<file path="src/rtl/peripheral_gpio_apb4_arbiter_if.sv">
// peripheral_gpio_apb4_arbiter_if: upstream APB4 masters plus downstream GPIO slave bus.
// The master modport is the environment view; the slave modport is the arbiter view.
interface peripheral_gpio_apb4_arbiter_if #(
    parameter int NUM_MASTERS = 2,
    parameter int PADDR_SIZE  = 10,
    parameter int PDATA_SIZE  = 8
);
    logic [NUM_MASTERS-1:0]            s_PSEL, s_PENABLE, s_PWRITE, s_PSTRB;
    logic [NUM_MASTERS*PADDR_SIZE-1:0] s_PADDR;
    logic [NUM_MASTERS*PDATA_SIZE-1:0] s_PWDATA;
    logic [PDATA_SIZE-1:0]             s_PRDATA;
    logic [NUM_MASTERS-1:0]            s_PREADY, s_PSLVERR;
    logic                              PSEL, PENABLE, PWRITE, PSTRB;
    logic [PADDR_SIZE-1:0]             PADDR;
    logic [PDATA_SIZE-1:0]             PWDATA, PRDATA;
    logic                              PREADY, PSLVERR;

    modport master (
        output s_PSEL, s_PENABLE, s_PWRITE, s_PSTRB, s_PADDR, s_PWDATA,
        input  s_PRDATA, s_PREADY, s_PSLVERR,
        input  PSEL, PENABLE, PWRITE, PSTRB, PADDR, PWDATA,
        output PRDATA, PREADY, PSLVERR
    );

    modport slave (
        input  s_PSEL, s_PENABLE, s_PWRITE, s_PSTRB, s_PADDR, s_PWDATA,
        output s_PRDATA, s_PREADY, s_PSLVERR,
        output PSEL, PENABLE, PWRITE, PSTRB, PADDR, PWDATA,
        input  PRDATA, PREADY, PSLVERR
    );
endinterface

</file>
<file path="src/rtl/peripheral_gpio_apb4_arbiter.sv">
// peripheral_gpio_apb4_arbiter: round-robin sharing of the GPIO APB4 slave among several masters,
// with a watchdog that aborts ACCESS phases lasting TIMEOUT cycles.
module peripheral_gpio_apb4_arbiter #(
    parameter int NUM_MASTERS = 2,
    parameter int PADDR_SIZE  = 10,
    parameter int PDATA_SIZE  = 8,
    parameter int TIMEOUT     = 255
) (
    input  logic                           PCLK,
    input  logic                           PRESET,
    peripheral_gpio_apb4_arbiter_if.slave  bus,
    output logic [$clog2(NUM_MASTERS)-1:0] grant_o,
    output logic                           busy_o
);
    localparam int GW = $clog2(NUM_MASTERS);
    localparam int CW = TIMEOUT > 1 ? $clog2(TIMEOUT) : 1;

    typedef enum logic [1:0] {IDLE, SETUP, ACCESS} state_t;

    state_t                 state_q, state_d;
    logic [GW-1:0]          grant_q, grant_d, ptr_q, ptr_d, pick;
    logic [CW-1:0]          cnt_q, cnt_d;
    logic [NUM_MASTERS-1:0] sel;
    logic                   done, abort, fin;
    logic                   unused_penable;

    assign unused_penable = ^bus.s_PENABLE;

    // Descending scan so the nearest requester after the pointer wins; the pointer itself is last.
    always_comb begin
        pick = ptr_q;
        for (int k = NUM_MASTERS; k >= 1; k--)
            if (bus.s_PSEL[(int'(ptr_q) + k) % NUM_MASTERS]) pick = GW'((int'(ptr_q) + k) % NUM_MASTERS);
    end

    assign done  = state_q == ACCESS && bus.PREADY;
    assign abort = state_q == ACCESS && !bus.PREADY && TIMEOUT != 0 && cnt_q == CW'(TIMEOUT - 1);
    assign fin   = done || abort;

    always_comb begin
        state_d = state_q == IDLE  ? (|bus.s_PSEL ? SETUP : IDLE) :
                  state_q == SETUP ? ACCESS : (fin ? IDLE : ACCESS);
        grant_d = state_q == IDLE && |bus.s_PSEL ? pick : grant_q;
        ptr_d   = done ? grant_q : ptr_q;
        cnt_d   = state_q != ACCESS || fin ? '0 : cnt_q + 1'b1;
        sel     = '0;
        sel[grant_q] = fin;
    end

    always_ff @(posedge PCLK or posedge PRESET) begin
        if (PRESET) begin
            state_q <= IDLE;
            grant_q <= '0;
            ptr_q   <= '0;
            cnt_q   <= '0;
        end else begin
            state_q <= state_d;
            grant_q <= grant_d;
            ptr_q   <= ptr_d;
            cnt_q   <= cnt_d;
        end
    end

    assign bus.PSEL      = state_q != IDLE;
    assign bus.PENABLE   = state_q == ACCESS;
    assign bus.PADDR     = bus.s_PADDR[grant_q*PADDR_SIZE +: PADDR_SIZE];
    assign bus.PWDATA    = bus.s_PWDATA[grant_q*PDATA_SIZE +: PDATA_SIZE];
    assign bus.PWRITE    = bus.s_PWRITE[grant_q];
    assign bus.PSTRB     = bus.s_PSTRB[grant_q];
    assign bus.s_PREADY  = sel;
    assign bus.s_PSLVERR = abort || bus.PSLVERR ? sel : '0;
    assign bus.s_PRDATA  = done ? bus.PRDATA : '0;
    assign grant_o       = grant_q;
    assign busy_o        = state_q != IDLE;
endmodule
</file>
<file path="src/flat_wrapper.sv">
// flat-port wrapper written by rule: the top's interface ports become plain ports
module peripheral_gpio_apb4_arbiter_flat 
#(
    parameter int NUM_MASTERS = 2,
    parameter int PADDR_SIZE  = 10,
    parameter int PDATA_SIZE  = 8,
    parameter int TIMEOUT     = 255
)
  (PCLK, PRESET, grant_o, busy_o, bus_s_PSEL, bus_s_PENABLE, bus_s_PWRITE, bus_s_PSTRB, bus_s_PADDR, bus_s_PWDATA, bus_s_PRDATA, bus_s_PREADY, bus_s_PSLVERR, bus_PSEL, bus_PENABLE, bus_PWRITE, bus_PSTRB, bus_PADDR, bus_PWDATA, bus_PRDATA, bus_PREADY, bus_PSLVERR);
  peripheral_gpio_apb4_arbiter_if #(.NUM_MASTERS(NUM_MASTERS), .PADDR_SIZE(PADDR_SIZE), .PDATA_SIZE(PDATA_SIZE)) bus_i ();
  input  logic PCLK;
  input  logic PRESET;
  output logic [$clog2(NUM_MASTERS)-1:0] grant_o;
  output logic busy_o;
  input wire logic [$bits(bus_i.s_PSEL)-1:0] bus_s_PSEL;
  input wire logic [$bits(bus_i.s_PENABLE)-1:0] bus_s_PENABLE;
  input wire logic [$bits(bus_i.s_PWRITE)-1:0] bus_s_PWRITE;
  input wire logic [$bits(bus_i.s_PSTRB)-1:0] bus_s_PSTRB;
  input wire logic [$bits(bus_i.s_PADDR)-1:0] bus_s_PADDR;
  input wire logic [$bits(bus_i.s_PWDATA)-1:0] bus_s_PWDATA;
  output wire logic [$bits(bus_i.s_PRDATA)-1:0] bus_s_PRDATA;
  output wire logic [$bits(bus_i.s_PREADY)-1:0] bus_s_PREADY;
  output wire logic [$bits(bus_i.s_PSLVERR)-1:0] bus_s_PSLVERR;
  output wire logic [$bits(bus_i.PSEL)-1:0] bus_PSEL;
  output wire logic [$bits(bus_i.PENABLE)-1:0] bus_PENABLE;
  output wire logic [$bits(bus_i.PWRITE)-1:0] bus_PWRITE;
  output wire logic [$bits(bus_i.PSTRB)-1:0] bus_PSTRB;
  output wire logic [$bits(bus_i.PADDR)-1:0] bus_PADDR;
  output wire logic [$bits(bus_i.PWDATA)-1:0] bus_PWDATA;
  input wire logic [$bits(bus_i.PRDATA)-1:0] bus_PRDATA;
  input wire logic [$bits(bus_i.PREADY)-1:0] bus_PREADY;
  input wire logic [$bits(bus_i.PSLVERR)-1:0] bus_PSLVERR;
  assign bus_i.s_PSEL = bus_s_PSEL;
  assign bus_i.s_PENABLE = bus_s_PENABLE;
  assign bus_i.s_PWRITE = bus_s_PWRITE;
  assign bus_i.s_PSTRB = bus_s_PSTRB;
  assign bus_i.s_PADDR = bus_s_PADDR;
  assign bus_i.s_PWDATA = bus_s_PWDATA;
  assign bus_s_PRDATA = bus_i.s_PRDATA;
  assign bus_s_PREADY = bus_i.s_PREADY;
  assign bus_s_PSLVERR = bus_i.s_PSLVERR;
  assign bus_PSEL = bus_i.PSEL;
  assign bus_PENABLE = bus_i.PENABLE;
  assign bus_PWRITE = bus_i.PWRITE;
  assign bus_PSTRB = bus_i.PSTRB;
  assign bus_PADDR = bus_i.PADDR;
  assign bus_PWDATA = bus_i.PWDATA;
  assign bus_i.PRDATA = bus_PRDATA;
  assign bus_i.PREADY = bus_PREADY;
  assign bus_i.PSLVERR = bus_PSLVERR;
  peripheral_gpio_apb4_arbiter #(.NUM_MASTERS(NUM_MASTERS), .PADDR_SIZE(PADDR_SIZE), .PDATA_SIZE(PDATA_SIZE), .TIMEOUT(TIMEOUT)) u_core (.PCLK(PCLK), .PRESET(PRESET), .bus(bus_i), .grant_o(grant_o), .busy_o(busy_o));
endmodule
</file>
<file path="config.mk">
export PLATFORM = asap7
export DESIGN_NAME = peripheral_gpio_apb4_arbiter_flat
export DESIGN_NICKNAME = d
export VERILOG_FILES = /design/src/rtl/peripheral_gpio_apb4_arbiter_if.sv /design/src/rtl/peripheral_gpio_apb4_arbiter.sv /design/src/flat_wrapper.sv
export SDC_FILE = /design/constraint.sdc
export NUM_CORES = 1
export LEC_CHECK = 0
export BUFFER_PORTS_ARGS = -buffer_cell BUFx2_ASAP7_75t_R
export CORE_UTILIZATION = 40
export CORNER = TC
export DETAILED_ROUTE_END_ITERATION = 12
export GPL_ROUTABILITY_DRIVEN = 0
export GPL_TIMING_DRIVEN = 0
export PLACE_DENSITY = 0.89
export SETUP_SLACK_MARGIN = 40.0
export SLEW_MARGIN = 10
export SYNTH_ARGS = -nofsm -noshare
export SYNTH_HDL_FRONTEND = slang
export SYNTH_SLANG_ARGS = --single-unit
</file>
<file path="constraint.sdc">
# times in ps, capacitances in fF
create_clock -name PCLK -period 266 [get_ports PCLK]
set_input_delay 26.6 -clock PCLK [delete_from_list [all_inputs] [get_ports PCLK]]
set_output_delay 26.6 -clock PCLK [all_outputs]
set_load 2 [all_outputs]
</file>
==> run summary, run 1 <==
- **Worst path top cell family by delay** simple AND/OR/NAND/NOR gates
- **All-Layer GR Usage** 0.0941
- **vias in the first global route** 1550
- **endpoint of the lowest-slack register-to-register path** u_core.cnt_q[6]
- **initial core utilization** 0.422
- **average wire per cell in the routed design** 2.22 µm
- **Warnings, synthesis** 1
- **Most used DFF post-synth** DFFASRHQNx1_ASAP7_75t_R
- **top area cells in the synthesized netlist** DFFASRHQNx1_ASAP7_75t_R 32%, AND2x2_ASAP7_75t_R 20%, AO21x1_ASAP7_75t_R 13%
- **data required time at the worst endpoint** 239 ps
- **Clock Skew** 3.12 ps
- **Sink Count** 12
- **via/cell ratio** 5.91
- **reg2reg setup slack** 5 ps
- **highest achievable clock rate** 3510 MHz
- **number of cells traversed by the worst register-to-register path** 6
- **launching element type of the critical path** register
- **kind of end point of the critical path** primary output
- **post-route fraction of the period consumed by the critical path** 1.07
- **fraction of layout cells with a size suffix above 1** 0.707
- **relative slew slack** 0.682
- **CP Max Fanout** 5
- **area of the mapped netlist** 14.1 µm²
- **# DRC** 0
- **area enclosed by the die boundary** 62.9 µm²
- **Reg area** 4.55 µm²
- **hold path startpoint** bus_s_PSEL[1]
- **failing checks** setup timing
- **Leak Pwr** 31.2 nW
- **routed length on M3** 327 µm
- **Initial DRT Pass Iterations** 2
- **final worst hold slack** 2.30 ps
- **H-tree depth** 1
- **Cells after Synth** 119
- **number of antenna repair diodes** 0
- **CP Class** register to primary output
- **via count** 1721
- **maximum buffer depth of the clock tree** 2
- **clock period minus worst slack** 285 ps
- **clock input transition at the sequential cells of the worst setup and hold paths** 24 ps
- **library cell with the largest summed area after synthesis** DFFASRHQNx1_ASAP7_75t_R
- **worst skew pair latency** 42 ps
- **master of the slowest instance on the critical path** DFFASRHQNx1_ASAP7_75t_R
- **number of logic stages on the critical path including buffering** 4
- **status** finished, violations left
- **per-instance average area after synthesis** 0.118 µm²
- **reg-to-reg startpoint** u_core.cnt_q[1]
- **post-synth cell types** 21
- **placed wire-length estimate** 347 µm
- **sequential-to-total area share from yosys stat** 0.323
- **final antenna-violating net count** 0
- **Worst Hold Class** input port to register
- **Die Ht** 7.93 µm
- **Hold EP** u_core.grant_o
- **asr flop ratio synth** 1.00
- **total I/O pin count** 92
- **Root Buffer Master** BUFx2_ASAP7_75t_R
- **number of buffers inserted by port buffering** 89
- **Arrival @ worst endpoint** 258 ps
- **power per standard cell area** 20400 mW/mm²
- **area fraction of the dominant cell type after synthesis** 0.323
- **max-capacitance violation count** 0
- **hold depth** 3
- **final critical-path setup slack** -19.0 ps
- **setup repair after global routing missed its margin** true
- **Iter 0 DRT Violations** 8
- **max-slew violation count** 0
- **core area** 33.4 µm²
- **list of cells traversed by the critical path** OR5x1 -> NOR2x1 -> OA21x2 -> BUFx6f
- **Bufs and invs on worst path** 1
- **cell with the most instances after synthesis** AND2x2_ASAP7_75t_R
- **CTS tree** done
- **wire length of the first global-routing pass** 729 µm
- **Filler cells** 127
- **total wire length** 646 µm
- **Peak VDD IR** 16.0 mV
- **count of standard-cell rows** 21
- **Worst Tran Pin Value** 102 ps
- **pin count of the biggest net entering global routing** 13
- **setup violators final** 4
- **commonest cells in the netlist** 32 x AND2x2_ASAP7_75t_R, 21 x AO21x1_ASAP7_75t_R, 12 x DFFASRHQNx1_ASAP7_75t_R
- **Final Hold Vio Count** 0
- **setup tns final** -74.6 ps
- **M2 wire length** 192 µm
- **post-synthesis sequential element count** 12
- **Die X-Extent** 7.93 µm
- **worst stage delay on the critical path** 74 ps
- **area taken by multi-input logic gates** 10.3 µm²
- **final net count** 306
- **wire length on M4** 103 µm
- **number of clock buffers inserted by TritonCTS** 3
- **aggregate global routing overflow** 0
- **post-synthesis to final-layout area growth** 107%
## cells in the final DEF (no fill, tap or decap), drive strengths merged, types with 2 or more instances in the layout
| cell | n |
|---|---|
| BUF | 126 |
| AND3 | 7 |
| OA21 | 6 |
| NAND2 | 6 |
| AND2 | 34 |
| OR5 | 3 |
| TIEHI | 12 |
| INV | 9 |
| XOR2 | 2 |
| AO21 | 21 |
| OAI21 | 2 |
| DFFASRHQN | 12 |
| OR2 | 3 |
## how the worst max path moves through the flow
stage / slack [ps] / to / startpoint
floorplan: 36 / u_core.cnt_q[6] / u_core.cnt_q[0]
global placement: 16 / bus_s_PRDATA[7] / u_core.state_q[1]
detailed placement: 13 / bus_s_PRDATA[6] / u_core.state_q[1]
CTS: -17 / bus_s_PREADY[1] / u_core.cnt_q[7]
global route: -24 / bus_s_PREADY[1] / u_core.state_q[0]
finish: -19 / bus_s_PSLVERR[0] / u_core.cnt_q[2]
## routing by layer
| layer | global-route usage | share of wire |
|---|---|---|
| M7 | 0 | 0 |
| M6 | 0 | 0 |
| M5 | 0.0336 | 0.033 |
| M4 | 0.0482 | 0.16 |
| M3 | 0.173 | 0.51 |
| M2 | 0.209 | 0.30 |
## flip-flops by register name, indices dropped and copies added (netlist names)
name and cells:
u_core.state_q 2, u_core.grant_o 1, u_core.ptr_q 1, u_core.cnt_q 8
## worst min-delay path, cell delays in order
cell,delay (ps)
BUFx2_ASAP7_75t_R,16
INVx1_ASAP7_75t_R,9
OAI22x1_ASAP7_75t_R,9
## final cells by class
type                       count  share of cell area
sequential                    12               0.156
multi-input combinational     90               0.354
timing repair buffer         115               0.366
tie                           12              0.0180
buffer                         7              0.0350
tap                           42              0.0420
clock buffer                   4              0.0135
inverter                       9              0.0165
## logic make-up (layout without fill, tap and decap cells)
| logic type | count (synthesis) | in the layout | synth area share |
|---|---|---|---|
| AO/OA/AOI/OAI | 32 | 32 | 0.222 |
| other | 1 | 12 | 0.00311 |
| AND/OR/NAND/NOR | 56 | 56 | 0.364 |
| buffers and inverters | 16 | 135 | 0.0653 |
| XOR/XNOR | 2 | 2 | 0.0228 |
| flip-flops | 12 | 12 | 0.323 |
## where the power goes
part	internal (mW)	leakage (nW)	switching, mW
combinational	0.291	28.9	0.197
clock	0.0241	0.443	0.0182
sequential	0.0552	1.85	0.00793
total	0.370	31.2	0.223
## repair_timing
item                                    CTS  global route
setup buffers                            11            12
hold buffers                              0             0
gates resized for setup                  77            43
endpoints found under the setup margin   33            38
pin swaps                                30            20
hold endpoints to repair                  0             0
gates cloned                              2             1
## metrics by stage
stage / util / setup slack, ps / cells / cell area, µm² / total power, mW
3_5_place_dp: 0.667 / 12.7 / 261 / 22.3 / 0.356
3_3_place_gp: 0.667 / 15.6 / 261 / 22.3 / 0.354
2_1_floorplan: - / 36.0 / 130 / 14.6 / 0.261
6_report: 0.874 / -19.0 / 291 / 29.2 / 0.594
4_1_cts: 0.791 / -17.1 / 278 / 26.4 / 0.520
5_1_grt: 0.874 / -24.4 / 291 / 29.2 / 0.608
Note: power is estimated with default switching activity, not from simulation.
==> run 2: changes to the inputs <==
--- a/config.mk
+++ b/config.mk
@@ -11,7 +11,8 @@
 export DETAILED_ROUTE_END_ITERATION = 12
 export GPL_ROUTABILITY_DRIVEN = 0
 export GPL_TIMING_DRIVEN = 0
-export PLACE_DENSITY = 0.89
+export PLACE_DENSITY = 0.78
+export REMOVE_ABC_BUFFERS = 1
 export SETUP_SLACK_MARGIN = 40.0
 export SLEW_MARGIN = 10
 export SYNTH_ARGS = -nofsm -noshare
==> run 2 against run 1 <==
  * The flow still finishes with violations (setup timing)
  * Power up 1.5%
  * Utilization is 0.74 points higher
  * Combinational power rose by 4.9%
  * Wire length down 0.93%
  * Clock-buffer cell count shrank 1
  * Non-clock buffer count down 1
  * Die area is the same
  * Critical path depth rose by 1
  * Via count rose by 2.8%
  * Critical path type unchanged
  * Fmax rose by 0.52%
==> run summary, run 2 (same netlist as run 1, synthesis figures left out) <==
- **total wire length** 640 µm, -0.93%
- **reg2reg setup slack** 19 ps, +13 ps
- **overall power** 0.603 mW, +1.5%
- **setup violators final** 4, unchanged
- **clock period minus worst slack** 283 ps, -1.48 ps
- **Worst Hold Class** input port to register
- **count of standard-cell rows** 21, unchanged
- **number of clock buffers inserted by TritonCTS** 3, unchanged
- **commonest cells after routing, fill and taps aside** 57 x BUFx2_ASAP7_75t_R, 38 x BUFx3_ASAP7_75t_R, 31 x AND2x4_ASAP7_75t_R
- **failing checks** setup timing
- **relative slew slack** 0.676, -0.00556
- **Clock Skew** 2.35 ps, -0.774 ps
- **CTS tree** done
- **max-slew violation count** 0, unchanged
- **final design utilization** 0.881, +0.00743
- **number of flip-flops under the largest register name** 8, unchanged
- **Iter 0 DRT Violations** 34, +26
- **Sink Count** 12, unchanged
- **area taken by multi-input logic gates** 10.5 µm², +2.3%
- **vias in the first global route** 1647, +6.3%
- **Peak VDD IR** 15.8 mV, -1.2%
- **Initial DRT Pass Iterations** 2, unchanged
- **number of antenna repair diodes** 0, unchanged
- **Worst Tran Pin Value** 104 ps, +1.78 ps
- **CP Max Fanout** 5, unchanged
- **data required time at the worst endpoint** 239 ps, about the same
- **aggregate global routing overflow** 0, unchanged
- **Reg area** 4.55 µm², unchanged
- **final antenna-violating net count** 0, unchanged
- **largest registers** u_core.cnt_q (8), u_core.state_q (2)
- **most frequent standard cell in the layout excluding fill and tap cells** BUFx2_ASAP7_75t_R
- **H-tree depth** 1, unchanged
- **CP Class** register to primary output
- **maximum buffer depth of the clock tree** 2, unchanged
- **Root Buffer Master** BUFx2_ASAP7_75t_R
- **core area** 33.4 µm², unchanged
- **via/cell ratio** 6.12, +3.6%
- **list of cells traversed by the critical path** OR2x2 -> OR5x1 -> NOR2x1 -> OA21x2 -> BUFx6f
- **power per standard cell area** 20500 mW/mm², +0.67%
- **launching element type of the critical path** register
- **pin count of the biggest net entering global routing** 24, +11
- **Final Hold Vio Count** 0, unchanged
- **master of the slowest instance on the critical path** DFFASRHQNx1_ASAP7_75t_R
- **initial core utilization** 0.422, unchanged
- **Filler cells** 102, -20%
- **placed wire-length estimate** 353 µm, +1.6%
- **worst stage delay on the critical path** 62 ps, -12 ps
- **routed length on M3** 317 µm, -3.1%
- **Arrival @ worst endpoint** 257 ps, about the same
- **setup tns final** -65.3 ps, +9.31 ps
- **# DRC** 0, unchanged
- **worst skew pair latency** 40 ps, -2 ps
- **final net count** 305, -0.33%
- **register containing the most flip-flops in the final layout** u_core.cnt_q
- **number of buffers inserted by port buffering** 89, unchanged
- **area enclosed by the die boundary** 62.9 µm², unchanged
- **cts-stage hold buffer count** 0, unchanged
- **post-route fraction of the period consumed by the critical path** 1.07, -0.00558
- **post-synthesis to final-layout area growth** 109%
- **setup repair after global routing missed its margin** true
- **status** finished, violations left
- **clock input transition at the sequential cells of the worst setup and hold paths** 20 ps, -3 ps
- **wire length of the first global-routing pass** 853 µm, +17%
- **Leak Pwr** 31.5 nW, +1.1%
- **final critical-path setup slack** -17.5 ps, +1.48 ps
- **total I/O pin count** 92, unchanged
- **All-Layer GR Usage** 0.113, +0.0194
- **fraction of layout cells with a size suffix above 1** 0.709, +0.00167
- **M2 wire length** 191 µm, -0.52%
- **wire length on M4** 101 µm, -1.9%
- **max-capacitance violation count** 0, unchanged
- **Die Ht** 7.93 µm, unchanged
- **Bufs and invs on worst path** 1, unchanged
- **Worst path top cell family by delay** simple AND/OR/NAND/NOR gates
- **kind of end point of the critical path** primary output
- **Die X-Extent** 7.93 µm, unchanged
- **final worst hold slack** 7.36 ps, +5.06 ps
- **average wire per cell in the routed design** 2.21 µm, -0.24%
- **highest achievable clock rate** 3530 MHz, +0.52%
- **via count** 1770, +2.8%
[run 2: cell types whose count changed in the layout (fill, tap and decap cells not counted)]
cell                 delta
AND3x1_ASAP7_75t_R      -1
BUFx6f_ASAP7_75t_R      +1
AND3x4_ASAP7_75t_R      +1
BUFx2_ASAP7_75t_R       -1
BUFx3_ASAP7_75t_R       -2
INVx8_ASAP7_75t_R       +1
AND2x2_ASAP7_75t_R      -2
AND2x4_ASAP7_75t_R      +2
BUFx12f_ASAP7_75t_R     +1
BUFx8_ASAP7_75t_R       -1
INVx6_ASAP7_75t_R       -1
[run 2: worst reg2reg max path: stages, from the launching register on]
cell                     delay, ps
DFFASRHQNx1_ASAP7_75t_R         65
BUFx3_ASAP7_75t_R               26
OR5x1_ASAP7_75t_R               56
OR2x2_ASAP7_75t_R               32
XOR2x2_ASAP7_75t_R              35
AND2x4_ASAP7_75t_R              18
[run 2: repair_timing]
action,4_1_cts,5_1_grt
setup endpoints to repair,35,42
setup buffers,20,10
endpoints found under the hold margin,0,0
cloned,2,0
pin swaps,35,12
gates resized for setup,110,8
[run 2: report_power, final]
| group | switching [mW] | internal [mW] |
|---|---|---|
| clock network | 0.0159 | 0.0116 |
| registers | 0.00787 | 0.0553 |
| logic | 0.205 | 0.307 |
| total | 0.228 | 0.374 |
[run 2: per-stage QoR]
step                      instances  instance area, µm²  setup slack [ps]
after floorplan                 123                14.0             -9.25
after detailed placement        254                21.7             -57.5
after CTS                       279                28.2             -10.1
after global routing            289                29.4             -25.1
final                           289                29.4             -17.5
after global placement          254                21.7             -50.6
[run 2: layout make-up]
type | instances | area share
clock buffer | 3 | 0.00744
timing repair buffer | 121 | 0.403
inverter | 9 | 0.0174
tie | 12 | 0.0178
sequential | 12 | 0.155
multi-input combinational | 90 | 0.358
tap | 42 | 0.0416
[run 2: final timing paths]
check	from	to	cells past startpoint
min in group asynchronous	PRESET	u_core.grant_o	2
setup / recovery	u_core.cnt_q[7]	bus_s_PREADY[0]	5
setup reg to reg	u_core.cnt_q[0]	u_core.cnt_q[6]	5
hold reg to reg	u_core.cnt_q[4]	u_core.cnt_q[4]	2
hold / removal	bus_s_PSEL[1]	u_core.grant_o	3
max in group asynchronous	PRESET	u_core.state_q[1]	2
[run 2: per-layer routing]
metal  GRT usage  up-vias  part of all wire
M7             0        -                 0
M3         0.262      187              0.50
M6             0        0                 0
M2         0.202      906              0.30
M5        0.0314        0             0.048
M4        0.0530       39              0.16
M1             -      638                 -
==> run 3: changes to the inputs <==
--- a/config.mk
+++ b/config.mk
@@ -12,7 +12,6 @@
 export GPL_ROUTABILITY_DRIVEN = 0
 export GPL_TIMING_DRIVEN = 0
 export PLACE_DENSITY = 0.78
-export REMOVE_ABC_BUFFERS = 1
 export SETUP_SLACK_MARGIN = 40.0
 export SLEW_MARGIN = 10
 export SYNTH_ARGS = -nofsm -noshare
==> constraint.sdc (replaced) <==
# times in ps, capacitances in fF
create_clock -name PCLK -period 320 [get_ports PCLK]
set_input_delay 32 -clock PCLK [delete_from_list [all_inputs] [get_ports PCLK]]
set_output_delay 32 -clock PCLK [all_outputs]
set_load 2 [all_outputs]
==> run 3 against run 2 <==
  * The flow now finishes without violations
  * Die area stayed put
  * Sequential power is 16% lower
  * Final area is 20% lower
  * Via count is 15% lower
  * Cell count is 5.9% lower
  * Critical path depth stayed put
  * Clock skew is 0.15 ps higher
==> run summary, run 3 (same netlist as run 1, synthesis figures left out) <==
- **Clock Skew** 2.50 ps, +0.152 ps
- **Die X-Extent** 7.93 µm, unchanged
- **register containing the most flip-flops in the final layout** u_core.cnt_q
- **Net Sw Power** 0.141 mW, -38%
- **vias in the first global route** 1494, -9.3%
- **maximum buffer depth of the clock tree** 2, unchanged
- **number of buffers inserted by port buffering** 89, unchanged
- **CP Class** register to primary output
- **count of standard-cell rows** 21, unchanged
- **All-Layer GR Usage** 0.0808, -0.0326
- **area enclosed by the die boundary** 62.9 µm², unchanged
- **data required time at the worst endpoint** 288 ps, +49 ps
- **clock share of power** 0.099, +0.053
- **clock period minus worst slack** 287 ps
- **endpoint of the lowest-slack register-to-register path** u_core.cnt_q[6]
- **status** completed
- **total wire length** 408 µm, -36%
- **Cell Count Post-Placement** 261, +2.8%
- **hold path startpoint** bus_s_PSEL[1]
- **Die Ht** 7.93 µm, unchanged
- **aggregate global routing overflow** 0, unchanged
- **switch share** 0.406, +0.0268
- **number of flip-flops under the largest register name** 8, unchanged
- **combinational cell fraction of total power** 0.749, -0.100
- **Worst Tran Pin Value** 103 ps, -0.606 ps
- **worst skew pair latency** 41 ps, about the same
- **initial core utilization** 0.422, unchanged
- **largest registers** u_core.cnt_q (8), u_core.state_q (2)
- **Iter 0 DRT Violations** 15, -56%
- **via/cell ratio** 5.53, -9.7%
- **internal power** 0.207 mW, -45%
- **H-tree depth** 1, unchanged
- **CP Max Fanout** 5, unchanged
- **CTS tree** done
- **clock input transition at the sequential cells of the worst setup and hold paths** 22 ps, +2 ps
- **average wire per cell in the routed design** 1.50 µm, -32%
- **Worst Hold Class** input port to register
- **power per standard cell area** 14700 mW/mm², -28%
- **final design utilization** 0.708, -0.173
- **critical path capture point** bus_s_PREADY[1]
- **cts-stage hold buffer count** 0, unchanged
- **setup tns final** 0 ps, +65.3 ps
- **final net count** 287, -5.9%
- **via count** 1504, -15%
- **kind of end point of the critical path** primary output
- **Arrival @ worst endpoint** 255 ps, about the same
- **fraction of layout cells with a size suffix above 1** 0.670, -0.0389
- **highest achievable clock rate** 3480 MHz
- **reg-to-reg startpoint** u_core.cnt_q[1]
- **setup repair after global routing missed its margin** true
- **placed wire-length estimate** 347 µm, -1.7%
- **most frequent standard cell in the layout excluding fill and tap cells** BUFx2_ASAP7_75t_R
- **Leak Pwr** 20.4 nW, -35%
- **setup violators final** 0, -4
- **master of the slowest instance on the critical path** DFFASRHQNx1_ASAP7_75t_R
- **core area** 33.4 µm², unchanged
- **number of clock buffers inserted by TritonCTS** 3, unchanged
- **Initial DRT Pass Iterations** 2, unchanged
- **number of antenna repair diodes** 0, unchanged
- **number of cells traversed by the worst register-to-register path** 5, unchanged
- **max-slew violation count** 0, unchanged
- **relative slew slack** 0.678, +0.00189
- **launching element type of the critical path** register
- **final worst hold slack** 9.17 ps, +1.81 ps
- **max-capacitance violation count** 0, unchanged
- **worst stage delay on the critical path** 65 ps, +2 ps
- **total I/O pin count** 92, unchanged
- **Sink Count** 12, unchanged
- **wire length of the first global-routing pass** 635 µm, -26%
- **proportion of power drawn by flip-flops and latches** 0.152, +0.047
- **reg2reg setup slack** 65 ps, +46 ps
- **list of cells traversed by the critical path** BUFx3 -> OR5x1 -> NOR2x1 -> OA21x2 -> BUFx6f
- **post-route fraction of the period consumed by the critical path** 0.898
- **pin count of the biggest net entering global routing** 13, -46%
- **critical path launch point** u_core.state_q[1]
- **post-synthesis to final-layout area growth** 67.9%
- **# DRC** 0, unchanged
- **Root Buffer Master** BUFx2_ASAP7_75t_R
- **Final Hold Vio Count** 0, unchanged
- **commonest cells after routing, fill and taps aside** 93 x BUFx2_ASAP7_75t_R, 32 x AND2x2_ASAP7_75t_R, 21 x AO21x1_ASAP7_75t_R
- **Peak VDD IR** 7.56 mV, -52%
- **final antenna-violating net count** 0, unchanged
- **non-filler cells in the finished layout** 272, -5.9%
## run 3: power groups by stage
stage | clock (mW) | combinational (mW) | sequential, mW
final | 0.0346 | 0.261 | 0.0528
after global routing | 0.0361 | 0.272 | 0.0536
after CTS | 0.0350 | 0.255 | 0.0528
after detailed placement | 0 | 0.237 | 0.0585
after global placement | 0 | 0.234 | 0.0583
after floorplan | 0 | 0.160 | 0.0569
## run 3: metal layers
layer	up-vias	track usage	part of all wire	wire, µm
M3	130	0.152	0.43	176
M7	-	0	0	0
M6	0	0	0	0
M4	47	0.0324	0.16	65
M2	724	0.161	0.32	130
M5	0	0.0550	0.086	35
M1	603	-	-	-
## run 3: worst min-delay path by stage
stage / slack (ps) / cells after the start / end
4_1_cts: 8 / 3 / u_core.grant_o
5_1_grt: 9 / 3 / u_core.grant_o
6_report: 9 / 3 / u_core.grant_o
3_5_place_dp: 56 / 3 / u_core.grant_o
3_3_place_gp: 56 / 3 / u_core.grant_o
2_1_floorplan: 35 / 2 / u_core.grant_o
## run 3: area by class of cell
class	count	area [µm²]
clock buffers	4	0.394
repair buffers	96	7.39
inverters	9	0.394
flip-flops and latches	12	4.55
plain buffers	7	0.569
fillers	175	9.75
multi-input cells	90	8.57
tie cells	12	0.525
well taps	42	1.22
## run 3: stage by stage
| stage | setup slack, ps | area, µm² | total power, mW |
|---|---|---|---|
| 5_1_grt | 25.7 | 23.6 | 0.362 |
| 6_report | 32.6 | 23.6 | 0.348 |
| 3_5_place_dp | 61.9 | 22.3 | 0.296 |
| 4_1_cts | 32.4 | 23.4 | 0.343 |
| 2_1_floorplan | 84.7 | 14.6 | 0.217 |
| 3_3_place_gp | 64.8 | 22.3 | 0.293 |
## run 3: what timing repair did
| item | 4_1_cts | 5_1_grt |
|---|---|---|
| gates resized for setup | 8 | 3 |
| pin swaps | 5 | 2 |
| setup endpoints to repair | 12 | 12 |
| cloned | 0 | 0 |
| setup buffers | 5 | 2 |
## run 3: worst max-delay path, delay by kind of cell (launching register included)
family	cells	cell delay, ps
AND/OR/NAND/NOR	2	77
AO/OA/AOI/OAI	1	30
flip-flops	1	65
buffers and inverters	2	41
